**src/rtl/burst_cmd_arbiter.sv**
```systemverilog
// -----------------------------------------------------------------------------
// burst_cmd_arbiter
//
// Round-robin arbiter that collects full-burst and tail-burst requests from NUM
// fifo status controllers and turns the winner into one AXI-style command.
// Each grant runs IDLE -> ISSUE -> WAIT_DONE -> RELEASE. The winner sees a resp
// pulse when the master accepts the command and a done pulse when the transfer
// completes. RELEASE always takes one cycle, so done reaches the requester
// before that requester can be granted again.
//
// Optional feature macro: BURST_ARB_TIMEOUT_EN
//   When defined, a completion watchdog is added, with parameter TIMEOUT and
//   output timeout_err. If TIMEOUT cycles pass in WAIT_DONE without cmd_done,
//   the block pulses timeout_err and done[winner] and then releases the grant.
//
// Ports
//   clock      : rising-edge clock
//   rst        : asynchronous, active-high reset
//   burst_req  : per-requester full-burst request level   [NUM]
//   tail_req   : per-requester tail-burst request level   [NUM]
//   req_len    : packed lengths, requester i at [i*LSIZE +: LSIZE]
//   resp       : one-cycle accept pulse to the winner     [NUM]
//   done       : one-cycle completion pulse to the winner [NUM]
//   cmd_valid  : command valid to the master
//   cmd_ready  : master accepts the command
//   cmd_len    : burst length of the command              [LSIZE]
//   cmd_tail   : the command is a tail burst
//   cmd_id     : index of the granted requester           [IDW]
//   cmd_done   : completion pulse from the master
//   busy       : high in every state except IDLE
//   timeout_err: watchdog expiry pulse (only when the macro is defined)
// -----------------------------------------------------------------------------
module burst_cmd_arbiter #(
  parameter int NUM   = 4,
  parameter int LSIZE = 9,
  parameter int IDW   = 3
`ifdef BURST_ARB_TIMEOUT_EN
  ,
  parameter int TIMEOUT = 1023
`endif
) (
  input  logic                 clock,
  input  logic                 rst,
  input  logic [NUM-1:0]       burst_req,
  input  logic [NUM-1:0]       tail_req,
  input  logic [NUM*LSIZE-1:0] req_len,
  output logic [NUM-1:0]       resp,
  output logic [NUM-1:0]       done,
  output logic                 cmd_valid,
  input  logic                 cmd_ready,
  output logic [LSIZE-1:0]     cmd_len,
  output logic                 cmd_tail,
  output logic [IDW-1:0]       cmd_id,
  input  logic                 cmd_done,
`ifdef BURST_ARB_TIMEOUT_EN
  output logic                 timeout_err,
`endif
  output logic                 busy
);

  typedef enum logic [1:0] {
    IDLE      = 2'd0,
    ISSUE     = 2'd1,
    WAIT_DONE = 2'd2,
    RELEASE   = 2'd3
  } state_t;

  state_t state_r;
  state_t state_s;

  logic [IDW-1:0]   rr_ptr_r;
  logic [NUM-1:0]   req_any_s;
  logic             found_s;
  logic [IDW-1:0]   win_s;
  logic [LSIZE-1:0] win_len_s;
  logic             win_tail_s;
  logic [IDW-1:0]   rr_next_s;
  logic             grant_s;
  logic             accept_s;
  logic             done_ev_s;
  logic             tmo_fire_s;
  logic             tmo_hold_s;
  int               dist_s;
  int               best_s;

  logic             cmd_valid_r;
  logic             cmd_valid_s;
  logic [LSIZE-1:0] cmd_len_r;
  logic             cmd_tail_r;
  logic [IDW-1:0]   cmd_id_r;
  logic [NUM-1:0]   resp_r;
  logic [NUM-1:0]   resp_s;
  logic [NUM-1:0]   done_r;
  logic [NUM-1:0]   done_s;
  logic             busy_r;
  logic             busy_s;

  // A requester asking for a burst, a tail, or both is a candidate.
  assign req_any_s = burst_req | tail_req;
  assign grant_s   = (state_r == IDLE) && found_s;
  assign accept_s  = (state_r == ISSUE) && cmd_ready;

  // Round-robin pick: the candidate nearest to rr_ptr, counting upward and
  // wrapping modulo NUM, wins.
  always_comb begin
    found_s = 1'b0;
    win_s   = {IDW{1'b0}};
    best_s  = NUM;
    dist_s  = 0;
    for (int i = 0; i < NUM; i++) begin
      if (i >= int'(rr_ptr_r)) begin
        dist_s = i - int'(rr_ptr_r);
      end else begin
        dist_s = i - int'(rr_ptr_r) + NUM;
      end
      if (req_any_s[i] && (dist_s < best_s)) begin
        best_s  = dist_s;
        win_s   = IDW'(i);
        found_s = 1'b1;
      end else begin
        found_s = found_s;
      end
    end
  end

  // Fetch the winner's length and tail flag. A tail request takes precedence
  // over a full burst from the same requester.
  always_comb begin
    win_len_s  = {LSIZE{1'b0}};
    win_tail_s = 1'b0;
    for (int i = 0; i < NUM; i++) begin
      if (win_s == IDW'(i)) begin
        win_len_s  = req_len[i*LSIZE +: LSIZE];
        win_tail_s = tail_req[i];
      end else begin
        win_tail_s = win_tail_s;
      end
    end
  end

  // The pointer moves one past the winner and wraps after NUM-1.
  assign rr_next_s = (win_s == IDW'(NUM - 1)) ? {IDW{1'b0}} : (win_s + IDW'(1));

`ifdef BURST_ARB_TIMEOUT_EN
  localparam int CW = (TIMEOUT < 2) ? 1 : $clog2(TIMEOUT + 1);
  logic [CW-1:0] wd_cnt_r;
  logic          timeout_err_r;

  // The watchdog counts WAIT_DONE cycles. It reads 0 in the first cycle of
  // WAIT_DONE and is cleared in every other state.
  always_ff @(posedge clock or posedge rst) begin
    if (rst) begin
      wd_cnt_r <= {CW{1'b0}};
    end else if (state_r == WAIT_DONE) begin
      wd_cnt_r <= wd_cnt_r + CW'(1);
    end else begin
      wd_cnt_r <= {CW{1'b0}};
    end
  end

  // The fire cycle is the last counted cycle before the limit; the pulse is
  // registered on its closing edge. The following cycle (count == TIMEOUT)
  // moves to RELEASE and ignores any late cmd_done.
  assign tmo_fire_s = (state_r == WAIT_DONE) && !cmd_done && (wd_cnt_r == CW'(TIMEOUT - 1));
  assign tmo_hold_s = (state_r == WAIT_DONE) && (wd_cnt_r == CW'(TIMEOUT));

  // Registered watchdog expiry pulse.
  always_ff @(posedge clock or posedge rst) begin
    if (rst) begin
      timeout_err_r <= 1'b0;
    end else begin
      timeout_err_r <= tmo_fire_s;
    end
  end

  assign timeout_err = timeout_err_r;
`else
  assign tmo_fire_s = 1'b0;
  assign tmo_hold_s = 1'b0;
`endif

  assign done_ev_s = (state_r == WAIT_DONE) && ((cmd_done && !tmo_hold_s) || tmo_fire_s);

  // FSM state register.
  always_ff @(posedge clock or posedge rst) begin
    if (rst) begin
      state_r <= IDLE;
    end else begin
      state_r <= state_s;
    end
  end

  // FSM next-state logic.
  always_comb begin
    state_s = state_r;
    case (state_r)
      IDLE: begin
        if (found_s) begin
          state_s = ISSUE;
        end else begin
          state_s = IDLE;
        end
      end
      ISSUE: begin
        if (cmd_ready) begin
          state_s = WAIT_DONE;
        end else begin
          state_s = ISSUE;
        end
      end
      WAIT_DONE: begin
        if (tmo_hold_s || cmd_done) begin
          state_s = RELEASE;
        end else begin
          state_s = WAIT_DONE;
        end
      end
      RELEASE: state_s = IDLE;
      default: state_s = IDLE;
    endcase
  end

  // FSM output logic: next values of the registered outputs. The pulses go
  // to the granted requester only, so at most one bit is ever set.
  always_comb begin
    cmd_valid_s = (state_s == ISSUE);
    busy_s      = (state_s != IDLE);
    resp_s      = {NUM{1'b0}};
    done_s      = {NUM{1'b0}};
    for (int i = 0; i < NUM; i++) begin
      resp_s[i] = accept_s && (cmd_id_r == IDW'(i));
      done_s[i] = done_ev_s && (cmd_id_r == IDW'(i));
    end
  end

  // Output and command registers. The command fields are captured only on
  // the grant edge, so later request changes cannot disturb them.
  always_ff @(posedge clock or posedge rst) begin
    if (rst) begin
      cmd_valid_r <= 1'b0;
      cmd_len_r   <= {LSIZE{1'b0}};
      cmd_tail_r  <= 1'b0;
      cmd_id_r    <= {IDW{1'b0}};
      rr_ptr_r    <= {IDW{1'b0}};
      resp_r      <= {NUM{1'b0}};
      done_r      <= {NUM{1'b0}};
      busy_r      <= 1'b0;
    end else begin
      cmd_valid_r <= cmd_valid_s;
      resp_r      <= resp_s;
      done_r      <= done_s;
      busy_r      <= busy_s;
      if (grant_s) begin
        cmd_len_r  <= win_len_s;
        cmd_tail_r <= win_tail_s;
        cmd_id_r   <= win_s;
        rr_ptr_r   <= rr_next_s;
      end else begin
        cmd_id_r   <= cmd_id_r;
      end
    end
  end

  assign cmd_valid = cmd_valid_r;
  assign cmd_len   = cmd_len_r;
  assign cmd_tail  = cmd_tail_r;
  assign cmd_id    = cmd_id_r;
  assign resp      = resp_r;
  assign done      = done_r;
  assign busy      = busy_r;

endmodule

```
**config.mk**
```make
export PLATFORM = asap7
export DESIGN_NAME = burst_cmd_arbiter
export DESIGN_NICKNAME = d
export VERILOG_FILES = /design/src/rtl/burst_cmd_arbiter.sv
export SDC_FILE = /design/constraint.sdc
export NUM_CORES = 1
export LEC_CHECK = 0
export BUFFER_PORTS_ARGS = -buffer_cell BUFx2_ASAP7_75t_R
export CAP_MARGIN = 25
export CELL_PAD_IN_SITES_DETAIL_PLACEMENT = 1
export CELL_PAD_IN_SITES_GLOBAL_PLACEMENT = 2
export CORE_ASPECT_RATIO = 0.9
export CORE_MARGIN = 3
export CORE_UTILIZATION = 28
export CORNER = WC
export DETAILED_ROUTE_END_ITERATION = 10
export GPL_TIMING_DRIVEN = 0
export PLACE_DENSITY = 0.75
export SYNTH_ARGS = -nofsm -noshare
export SYNTH_HDL_FRONTEND = slang
export SYNTH_SLANG_ARGS = --single-unit
export TNS_END_PERCENT = 1
```
**constraint.sdc**
```tcl
# times in ps, capacitances in fF
create_clock -name clock -period 409 [get_ports clock]
set_input_delay 20.45 -clock clock [delete_from_list [all_inputs] [get_ports clock]]
set_output_delay 20.45 -clock clock [all_outputs]
set_load 3 [all_outputs]
```
Yosys cells after proc, flatten, opt, wreduce, memory -nomap -nowiden
Cells that the tools add are included.
{"block": "word_totals", "regBits": 28, "inputBits": 48, "out_inout_bits": 23}
{"block": "classes", "n_addsub": 9, "order_cmp": 8, "n_eq_ne": 10, "n_mux": 27, "bitwise_logic": 1, "n_reduce_logical": 19}
{"operator": "two-way mux 32 bit", "n": 7}
{"operator": "< comparator 32 bit", "n": 3}
{"operator": "two-way mux 9 bit", "n": 4}
{"operator": "< comparator 32 x 4 -> 1 bit (second input constant)", "n": 1}
{"operator": "adder 4 x 4 -> 5 bit (second input constant)", "n": 4}
{"operator": "logical AND 1 bit", "n": 15}
{"operator": "equality test 3 x 2 -> 1 bit (second input constant)", "n": 4}
{"operator": "two-way mux 1 bit", "n": 11}
{"operator": "two-way mux 3 bit", "n": 3}
{"operator": "case mux 2 bit (4 select lines)", "n": 1}
{"operator": "subtractor 1 x 3 -> 4 bit (first input constant)", "n": 2}
{"operator": "subtractor 2 x 3 -> 4 bit (first input constant)", "n": 2}
{"operator": "equality test 3 x 1 -> 1 bit (second input constant)", "n": 2}
{"operator": ">= comparator 1 x 3 -> 1 bit (first input constant)", "n": 2}
{"operator": ">= comparator 2 x 3 -> 1 bit (first input constant)", "n": 2}
{"operator": "logical NOT 3 bit", "n": 2}
{"operator": "equality test 2 x 1 -> 1 bit (second input constant)", "n": 2}
{"operator": "equality test 2 bit (second input constant)", "n": 2}
{"operator": "OR 4 bit", "n": 1}
{"operator": "adder 3 x 1 -> 3 bit (second input constant)", "n": 1}
{"operator": "logical NOT 2 bit", "n": 1}
{"operator": "two-way mux 2 bit", "n": 1}
{"operator": "nonzero test 2 bit", "n": 1}

Logic depth before layout (Yosys ltp)
Gate-level depths: netlist (run 1).
{"block": "logic_depth", "word_depth": 20, "depth_mapped": 9, "depth_no_buf": 6}

Least setup slack after synthesis (run 1)
No wires, ideal clock.
{"block": "synth_timing", "path_type": "reg-to-reg", "from": "register rr_ptr_r[0]", "to": "register cmd_len_r[4], in the netlist cmd_len[4]", "setup_time_ps": 34.6, "arrival_ps": 388.4, "t_required_ps": 374.4, "path_slack_ps": -14.0, "stages_incl_launch_ff": 10, "n_path_buf": 3, "period_less_slack_ps": 423.0, "path_cell_list": "DFFASRHQNx1 -> INVx3 -> AO21x1 -> BUFx6f -> AOI22x1 -> OA31x2 -> BUFx12f -> BUFx12f -> NAND2x1 -> OA31x2"}
{"block": "synth_between", "elab_chain_len": 20, "elab_cells_between_ends": 43, "classes_between": "add/sub: 8; order compare: 8; eq/ne: 3; mux: 18; reduce/logical: 6"}
{"item": "from (decl)", "line": "71", "source": "logic [IDW-1:0] rr_ptr_r;"}
{"item": "from (signal assigned)", "line": "244", "source": "rr_ptr_r <= {IDW{1'b0}};"}
{"item": "from (signal assigned)", "line": "257", "source": "rr_ptr_r <= rr_next_s;"}
{"item": "subtractor 1 x 3 -> 4 bit", "line": "112, 114"}
{"item": "adder 4 x 4 -> 5 bit", "line": "114", "source": "dist_s = i - int'(rr_ptr_r) + NUM;"}
{"item": "two-way mux 32 bit", "line": "111", "source": "if (i >= int'(rr_ptr_r)) begin"}
{"item": "< comparator 32 x 4 -> 1 bit", "line": "116", "source": "if (req_any_s[i] && (dist_s < best_s)) begin"}
{"item": "logical AND 1 bit", "line": "116"}
{"item": "two-way mux 32 bit", "line": "116"}
{"item": "< comparator 32 bit", "line": "116"}
{"item": "logical AND 1 bit", "line": "116"}
{"item": "two-way mux 32 bit", "line": "116"}
{"item": "< comparator 32 bit", "line": "116"}
{"item": "logical AND 1 bit", "line": "116"}
{"item": "two-way mux 32 bit", "line": "116"}
{"item": "< comparator 32 bit", "line": "116"}
{"item": "logical AND 1 bit", "line": "116"}
{"item": "two-way mux 3 bit", "line": "116"}
{"item": "logical NOT 3 bit", "line": "132", "source": "if (win_s == IDW'(i)) begin"}
{"item": "two-way mux 9 bit (4 in series)", "line": "132"}
{"item": "to (signal assigned)", "line": "241", "source": "cmd_len_r <= {LSIZE{1'b0}};"}
{"item": "to (signal assigned)", "line": "254", "source": "cmd_len_r <= win_len_s;"}
{"item": "to (decl)", "line": "88", "source": "logic [LSIZE-1:0] cmd_len_r;"}
Several ways; a longest one is shown, not always the timed one.
A chain may end at the register's enable or synchronous reset.

Final worst setup path (run 1)
{"block": "layout_timing", "from": "register rr_ptr_r[0]", "to": "register cmd_len_r[6], in the netlist cmd_len[6]"}
The elaborated chain is that of the path after synthesis.

==> results of run 1 <==
## where the power goes
part | internal [mW] | switching [mW]
Clock | 0.00690 | 0.0181
Combinational | 0.168 | 0.136
Sequential | 0.0899 | 0.0185
## logic make-up after synthesis
family | count (synthesis) | share of synthesized area
xor gates and xnor gates | 1 | 0.00665
other | 2 | 0.00363
AOI/OAI and AO/OA | 45 | 0.265
buffers and inverters | 37 | 0.0998
and+or+nand+nor | 57 | 0.216
DFF | 26 | 0.409
## metrics by stage
stage | instance area (µm²) | hold slack [ps] | utilization
6_report | 36.7 | 2.68 | 0.451
5_1_grt | 36.7 | 0.248 | 0.451
4_1_cts | 35.7 | 0.0451 | 0.439
3_5_place_dp | 32.3 | 42.1 | 0.397
3_3_place_gp | 32.0 | 72.0 | 0.394
2_1_floorplan | 25.2 | 39.9 | -
## registers in the layout, summed over array words and instances (netlist names)
signal / cells
cmd_len: 9
done: 4
resp: 4
cmd_id: 2
rr_ptr_r: 2
state_r: 2
busy: 1
cmd_tail: 1
cmd_valid: 1
## layer usage
layer | part of all wire | track usage
M5 | 0.11 | 0.0260
M2 | 0.36 | 0.0728
M3 | 0.42 | 0.0681
M7 | 0 | 0
M4 | 0.11 | 0.0187
M6 | 0 | 0
## area by class of cell
class,count,area [µm²],share of cell area
flip-flops and latches,26,9.86,0.269
plain buffers,8,1.30,0.0354
clock inverters,1,0.0729,0.00199
repair buffers,112,8.95,0.244
clock buffers,3,0.219,0.00597
multi-input cells,104,11.9,0.326
well taps,62,1.81,0.0493
tie cells,27,1.18,0.0322
inverters,29,1.33,0.0362
## worst min-delay path: stages
cell and delay, ps:
BUFx2 23, AO221x1 36, OA31x2 36
## worst min path at each step
stage,start,endpoint
3_5_place_dp,rst,cmd_len[6]
2_1_floorplan,cmd_ready,cmd_valid
6_report,req_len[18],cmd_len[0]
5_1_grt,req_len[18],cmd_len[0]
4_1_cts,req_len[24],cmd_len[6]
3_3_place_gp,cmd_ready,cmd_valid
## cells in the mapped netlist
library cell and number:
INVx1 28, DFFASRHQNx1 26, AND2x2 16, NAND2x1 16
OA31x2 10, AND3x1 9, AO21x1 7, AO221x1 7
NOR2x1 6, AO22x1 4, BUFx2 4, OA211x2 4
OR3x1 4, AO32x1 3, OA21x2 3, AOI21x1 2
AOI22x1 2, BUFx12f 2, BUFx6f 2, OR2x2 2
AND4x1 1, AO21x2 1, AOI211x1 1, INVx3 1
NAND3x1 1, NOR2x2 1, NOR3x1 1, OAI21x1 1
TIEHIx1 1, TIELOx1 1, XNOR2x2 1
## repair_timing
item,4_1_cts,5_1_grt
hold buffers,21,2
pin swaps,7,6
endpoints found under the hold margin,27,2
setup endpoints to repair,16,16
gates resized for setup,7,5
cloned,0,3
setup buffers,12,5
==> flow_summary.yaml, run 1 <==
floorplan:
  core_um2: 81.4
  ioPinCount: 71
  die_w_um: 15.8
  num_rows: 31
  die_h_um: 14.8
  start_util: 0.296
  die-area_um2: 234
setup_path:
  path_buf_inv: 3
  slowest_stage: "DFFASRHQNx1"
  crit_path_end: "cmd_len[6]"
  cp-startpoint: "rr_ptr_r[0]"
  crit_family: "compound AO/OA/AOI/OAI gates"
  crit_required_ps: 460
  worst_path_largest_cell_delay_ps: 122
  critical_path_class: "flop to flop"
  crit_path_start_kind: "flop"
  r2r_cells: 7
  arrival_ps: 482
  endpoint_kind: "flop"
  critPathMaxFanout: 8
  timing.rr.end: "cmd_len[6]"
  worstPathCellList: "BUFx3, OR3x1, AOI22x1, OA31x2, BUFx12f, BUFx12f, OA31x2"
  path_depth: 7
  ff2ff_setup_slack_ps: -22
  worstReg2RegStart: "rr_ptr_r[0]"
route:
  routed_via_density: 5.54
  wl_m4_um: 86
  drc: 0
  drtAntennaViolNets: 0
  drt-m2-wl_um: 277
  finalWirelength_um: 768
  route.m3.wl_um: 319
  drtPass1Iterations: 3
  num_vias: 2061
  post_drt_wl_per_cell_um: 2.06
  first_iter_violations: 53
power:
  power_density_mw_per_mm2: 11900
  p_leak_nw: 370
  ir_drop_v: 0.00371
  p_total_mw: 0.437
layout:
  stdcell_count: 372
  antenna_cells: 0
  syn_to_final_growth_pct: 52.1
  nFillCells: 591
  nets: 359
  layout_commonest_cell: "BUFx2"
  final_cell_mix: "106 x BUFx2, 26 x INVx1, 26 x DFFASRHQNx1, 26 x TIEHIx1, 16 x AND2x2"
  final_layout_size_suffix_gt1_frac: 0.545
synth:
  yosysSeqAreaShare: 0.409
  ys_ff_latch: 26
  synth_top_area_share: 0.409
  yosysUniqueCellTypes: 31
  synthTopCellsByArea: "DFFASRHQNx1 41%, OA31x2 9.1%, AND2x2 5.8%"
  synth_area_leader_cell: "DFFASRHQNx1"
  synth_area_per_cell_um2: 0.143
  syn_inst: 168
  yosysWarnings: 1
  syn-cell-area_um2: 24.1
global_routing:
  grt_pass1_vias: 2020
  grt_usage: 0.0376
  grt_overflow: 0
  grt_max_degree: 19
  grt_pass1_wl_um: 1090
timing:
  worst_slack_ps: -22.1
  hold_viol: 0
  period_share: 1.05
  tightest_slew_ps: 100
  rsz0062_at_grt: "yes"
  maxSlewHeadroom: 0.686
  final-setup-viol-count: 16
  fmax_mhz: 2320
  skew_ps: 7.25
  min_period_ps: 431
  slew_violations: 0
  fin_tns_setup_ps: -170
placed_design:
  place.gp.congestion: 0.524
  dpl_worst_slack_ps: -47.3
  hpwl_um: 604
  port_buffers: 69
  dp.cells: 325
hold_path:
  hold_class: "input port to flop"
  whs_path_depth: 3
clock_tree:
  clock_sinks: 26
  cts_buffers: 3
  clock-root-buffer: "BUFx2"
  cts-htree-levels: 1
  clock_path_buffers: 2
  clk_pin_slew_ps: 72
  cts_tree: "done"
  insertion_delay_ps: 75
run_status:
  failed_checks: "setup timing"
  outcome: "finished with violations"
flow_run:
  maxCapViolCount: 0
No activity file was read; power rests on OpenSTA's default activity.
==> run 2: changes to the inputs <==
==> constraint.sdc (replaced) <==
# times in ps, capacitances in fF
create_clock -name clock -period 390 [get_ports clock]
set_input_delay 19.5 -clock clock [delete_from_list [all_inputs] [get_ports clock]]
set_output_delay 19.5 -clock clock [all_outputs]
set_load 3 [all_outputs]
==> run 2 against run 1 <==
  * The run still ends with setup timing unresolved
  * Sequential power increased by 6%
  * Power increased by 4.8%
  * Wire length increased by 0.52%
  * Flip-flop and latch count unchanged
  * Combinational power increased by 5%
  * Non-clock buffer count increased by 1
  * Largest cell class unchanged
  * Highest routed layer unchanged
==> flow_summary.yaml, run 2 (synthesized netlist as in run 1, its figures left out) <==
global_routing:
  grt_overflow: 0
  grt_usage: 0.0378
  grt_max_degree: 19
  grt_pass1_wl_um: 1100
  grt_pass1_vias: 2032
floorplan:
  num_rows: 31
  core_um2: 81.4
  die_h_um: 14.8
  ioPinCount: 71
  start_util: 0.296
  die-area_um2: 234
  die_w_um: 15.8
clock_tree:
  clk_pin_slew_ps: 72
  insertion_delay_ps: 75
  clock_sinks: 26
  clock_path_buffers: 2
  clock-root-buffer: "BUFx2"
  cts_tree: "done"
  cts-htree-levels: 1
  cts_buffers: 3
layout:
  nets: 360
  antenna_cells: 0
  design_area_um2: 36.7
  final_layout_size_suffix_gt1_frac: 0.547
  final_cell_mix: "107 x BUFx2, 26 x INVx1, 26 x DFFASRHQNx1, 26 x TIEHIx1, 16 x AND2x2"
  syn_to_final_growth_pct: 52.4
  final_util: 0.451
  layout_commonest_cell: "BUFx2"
  largest_reg_flops: 9
setup_path:
  path_depth: 7
  crit_required_ps: 441
  critical_path_class: "flop to flop"
  worstPathCellList: "BUFx3, OR3x1, AOI22x1, OA31x2, BUFx12f, BUFx12f, OA31x2"
  r2r_cells: 7
  cp-startpoint: "rr_ptr_r[0]"
  path_buf_inv: 3
  arrival_ps: 482
  slowest_stage: "DFFASRHQNx1"
  endpoint_kind: "flop"
  worst_path_largest_cell_delay_ps: 123
  critPathMaxFanout: 8
  worstReg2RegStart: "rr_ptr_r[0]"
  crit_path_end: "cmd_len[6]"
  crit_family: "compound AO/OA/AOI/OAI gates"
  crit_path_start_kind: "flop"
  ff2ff_setup_slack_ps: -41
  timing.rr.end: "cmd_len[6]"
placed_design:
  placed_area_um2: 32.3
  port_buffers: 69
  hpwl_um: 604
  place.gp.congestion: 0.524
timing:
  tightest_slew_ps: 100
  fmax_mhz: 2320
  maxSlewHeadroom: 0.686
  rsz0062_at_grt: "yes"
  worst_slack_ps: -40.7
  fin_tns_setup_ps: -490
  skew_ps: 7.25
  slew_violations: 0
  final-setup-viol-count: 17
  hold_viol: 0
  min_period_ps: 431
  period_share: 1.10
power:
  swShare: 0.394
  combPwrFrac: 0.695
  p_leak_nw: 371
  pwr-share-clk: 0.057
  seq_power_share: 0.248
  p_total_mw: 0.459
  p_int_mw: 0.277
  power_density_mw_per_mm2: 12500
  p_switching_mw: 0.181
  ir_drop_v: 0.00388
route:
  drtAntennaViolNets: 0
  post_drt_wl_per_cell_um: 2.07
  drtPass1Iterations: 3
  finalWirelength_um: 772
  routed_via_density: 5.52
  num_vias: 2060
  drc: 0
  first_iter_violations: 64
flow_run:
  maxCapViolCount: 0
hold_path:
  hold_class: "input port to flop"
  min-delay-start: "req_len[26]"
run_status:
  outcome: "finished with violations"
  failed_checks: "setup timing"
[run 2: cell count changes in the layout (fill, tap and decap cells not counted)]
cell,previous run,this run
BUFx2,106,107
[run 2: worst min path at each step]
stage,slack [ps],endpoint,cells past startpoint
detailed placement,41,cmd_len[6],2
global placement,71,cmd_valid,3
floorplan,39,cmd_valid,2
global route,0.03,cmd_len[2],3
finish,2,cmd_len[8],3
CTS,1,cmd_len[3],3
[run 2: metrics by stage]
step	instances	hold WS, ps	setup WS, ps
final	373	2.28	-40.7
after global routing	373	0.0333	-48.1
after CTS	363	1.01	-31.5
after detailed placement	325	41.1	-66.3
after global placement	324	71.1	-68.7
after floorplan	193	39.0	-33.0
[run 2: power groups by stage]
stage	clock network (mW)	logic, mW	registers (mW)
finish	0.0262	0.319	0.114
CTS	0.0271	0.306	0.114
floorplan	0	0.207	0.114
detailed placement	0	0.260	0.117
global route	0.0285	0.335	0.116
global placement	0	0.259	0.117
[run 2: area by class of cell]
cell class,count,area (µm²)
Buffer,8,1.30
Clock buffer,3,0.219
Clock inverter,1,0.0729
Fill cell,592,44.6
Inverter,29,1.33
Multi-Input combinational cell,104,11.9
Sequential cell,26,9.86
Tap cell,62,1.81
Tie cell,27,1.18
Timing Repair Buffer,113,9.03
[run 2: what timing repair did]
| item | 4_1_cts | 5_1_grt |
|---|---|---|
| setup buffers | 12 | 5 |
| endpoints found under the setup margin | 16 | 16 |
| pin swaps | 8 | 5 |
| hold buffers | 22 | 2 |
| cloned | 0 | 3 |
| gates resized for setup | 7 | 5 |
| endpoints found under the hold margin | 28 | 2 |
[run 2: routing by layer]
layer / part of all wire / global-route usage / wire length [µm] / up-vias
M3: 0.42 / 0.0689 / 326 / 100
M1: - / - / - / 828
M5: 0.11 / 0.0260 / 85 / 0
M4: 0.11 / 0.0187 / 84 / 46
M2: 0.36 / 0.0728 / 276 / 1086
M6: 0 / 0 / 0 / 0
M7: 0 / 0 / 0 / -
[run 2: worst min-delay path, stage by stage]
cell	delay, ps
BUFx2	23
AO221x1	37
OA31x2	36
==> run 3: changes to the inputs <==
--- a/config.mk
+++ b/config.mk
@@ -6,7 +6,7 @@
 export NUM_CORES = 1
 export LEC_CHECK = 0
 export BUFFER_PORTS_ARGS = -buffer_cell BUFx2_ASAP7_75t_R
-export CAP_MARGIN = 25
+export CAP_MARGIN = 30
 export CELL_PAD_IN_SITES_DETAIL_PLACEMENT = 1
 export CELL_PAD_IN_SITES_GLOBAL_PLACEMENT = 2
 export CORE_ASPECT_RATIO = 0.9
@@ -15,7 +15,7 @@
 export CORNER = WC
 export DETAILED_ROUTE_END_ITERATION = 10
 export GPL_TIMING_DRIVEN = 0
-export PLACE_DENSITY = 0.75
+export PLACE_DENSITY = 0.85
 export SYNTH_ARGS = -nofsm -noshare
 export SYNTH_HDL_FRONTEND = slang
 export SYNTH_SLANG_ARGS = --single-unit
==> run 3 against run 2 <==
  * The flow still finishes with violations (setup timing)
  * Flip-flop and latch count unchanged
  * Non-clock buffer count down 2
  * Wire length fell by 1.8%
  * Design area shrank 0.67%
  * Via count shrank 0.19%
  * Die area is the same
  * Sequential share of layout area rose by 0.18 points
  * Core utilization is 0.30 points lower
  * Global-route usage is 0.073 points higher
  * Fmax rose by 1.5%
  * Clock skew is 1.3 ps higher
  * Register-to-register slack improved by 6 ps
  * Critical path type unchanged
==> flow_summary.yaml, run 3 (synthesized netlist as in run 1, its figures left out) <==
timing:
  maxSlewHeadroom: 0.697
  period_share: 1.09
  worst_slack_ps: -34.5
  hold_ws_ps: 5.84
  slew_violations: 0
  fmax_mhz: 2360
  hold_viol: 0
  min_period_ps: 425
  skew_ps: 8.51
  tightest_slew_ps: 97.0
  rsz0062_at_grt: "yes"
  final-setup-viol-count: 16
placed_design:
  port_buffers: 69
  place.gp.congestion: 0.516
  placed_area_um2: 32.3
  dpl_worst_slack_ps: -68.7
  hpwl_um: 600
global_routing:
  grt_overflow: 0
  grt_max_degree: 22
  grt_pass1_vias: 2051
  grt_pass1_wl_um: 1120
  grt_usage: 0.0385
layout:
  multiInputGateArea_um2: 11.9
  nFillCells: 561
  final_cell_mix: "107 x BUFx2, 27 x INVx1, 26 x DFFASRHQNx1, 26 x TIEHIx1, 16 x AND2x2"
  final_layout_size_suffix_gt1_frac: 0.537
  syn_to_final_growth_pct: 51.4
  ff_latch_area_um2: 9.86
  final_util: 0.448
  antenna_cells: 0
  layout_commonest_cell: "BUFx2"
  design_area_um2: 36.5
  nets: 358
  largest_reg_flops: 9
setup_path:
  arrival_ps: 477
  ff2ff_setup_slack_ps: -35
  critPathMaxFanout: 8
  crit_required_ps: 442
  crit_path_start_kind: "flop"
  endpoint_kind: "flop"
  critical_path_class: "flop to flop"
power:
  combPwrFrac: 0.688
  power_density_mw_per_mm2: 12400
  ir_drop_v: 0.00334
  seq_power_share: 0.254
  pwr-share-clk: 0.058
  swShare: 0.398
  p_switching_mw: 0.180
  p_total_mw: 0.451
  p_int_mw: 0.271
  p_leak_nw: 366
clock_tree:
  cts_buffers: 3
  cts_tree: "done"
  insertion_delay_ps: 76
  clock_path_buffers: 2
  clock_sinks: 26
  clk_pin_slew_ps: 68
  cts-htree-levels: 1
  clock-root-buffer: "BUFx2"
floorplan:
  die_h_um: 14.8
  start_util: 0.296
  ioPinCount: 71
  num_rows: 31
  die_w_um: 15.8
  core_um2: 81.4
  die-area_um2: 234
route:
  num_vias: 2056
  drt-m2-wl_um: 267
  drtPass1Iterations: 4
  wl_m4_um: 83
  drtAntennaViolNets: 0
  routed_via_density: 5.54
  post_drt_wl_per_cell_um: 2.04
  route.m3.wl_um: 324
  drc: 0
  first_iter_violations: 47
  finalWirelength_um: 758
run_status:
  failed_checks: "setup timing"
  outcome: "finished with violations"
hold_path:
  hold_class: "input port to flop"
flow_run:
  maxCapViolCount: 0
-- run 3: per-stage QoR --
stage	TNS, ps	std cells
3_5_place_dp	-863	325
2_1_floorplan	-337	193
6_report	-441	371
4_1_cts	-496	362
3_3_place_gp	-832	324
5_1_grt	-630	371
-- run 3: final cells by class --
cell class,count,share of cell area
Inverter,29,0.0360
Tap cell,62,0.0496
Timing Repair Buffer,111,0.241
Buffer,8,0.0356
Clock inverter,1,0.00200
Sequential cell,26,0.270
Clock buffer,3,0.00600
Tie cell,27,0.0324
Multi-Input combinational cell,104,0.327
-- run 3: worst paths after layout --
path | start | to | depth (start not counted)
worst min-delay path | tail_req[2] | cmd_tail | 3
max in group asynchronous | rst | cmd_len[2] | 5
worst max register to register | rr_ptr_r[1] | cmd_len[6] | 7
worst min register to register | cmd_tail | cmd_tail | 2
worst max-delay path | rr_ptr_r[1] | cmd_len[6] | 7
min in group asynchronous | rst | resp[2] | 5
-- run 3: repair_timing --
item	CTS	global route
setup buffers	11	3
hold endpoints to repair	45	5
hold buffers	20	5
endpoints found under the setup margin	16	16
gates cloned	2	1
pin swaps	10	6
resized for setup	9	3
-- run 3: power groups by stage --
stage	Combinational, mW	Sequential [mW]	Clock [mW]
2_1_floorplan	0.207	0.114	0
3_3_place_gp	0.257	0.117	0
3_5_place_dp	0.261	0.117	0
4_1_cts	0.304	0.115	0.0265
5_1_grt	0.327	0.117	0.0286
6_report	0.311	0.115	0.0261
-- run 3: layer usage --
layer | GRT usage | vias to the layer above | share of wire
M6 | 0 | 0 | 0
M5 | 0.0302 | 0 | 0.11
M1 | - | 825 | -
M7 | 0 | - | 0
M2 | 0.0717 | 1086 | 0.35
M3 | 0.0691 | 102 | 0.43
M4 | 0.0197 | 43 | 0.11
-- run 3: critical path, cell delays in order, from the launching register on --
cell         delay [ps]
DFFASRHQNx1         131
AO21x1               47
BUFx6f               33
AOI22x1              31
OA31x2               56
BUFx12f              32
BUFx12f              30
OA31x2               36
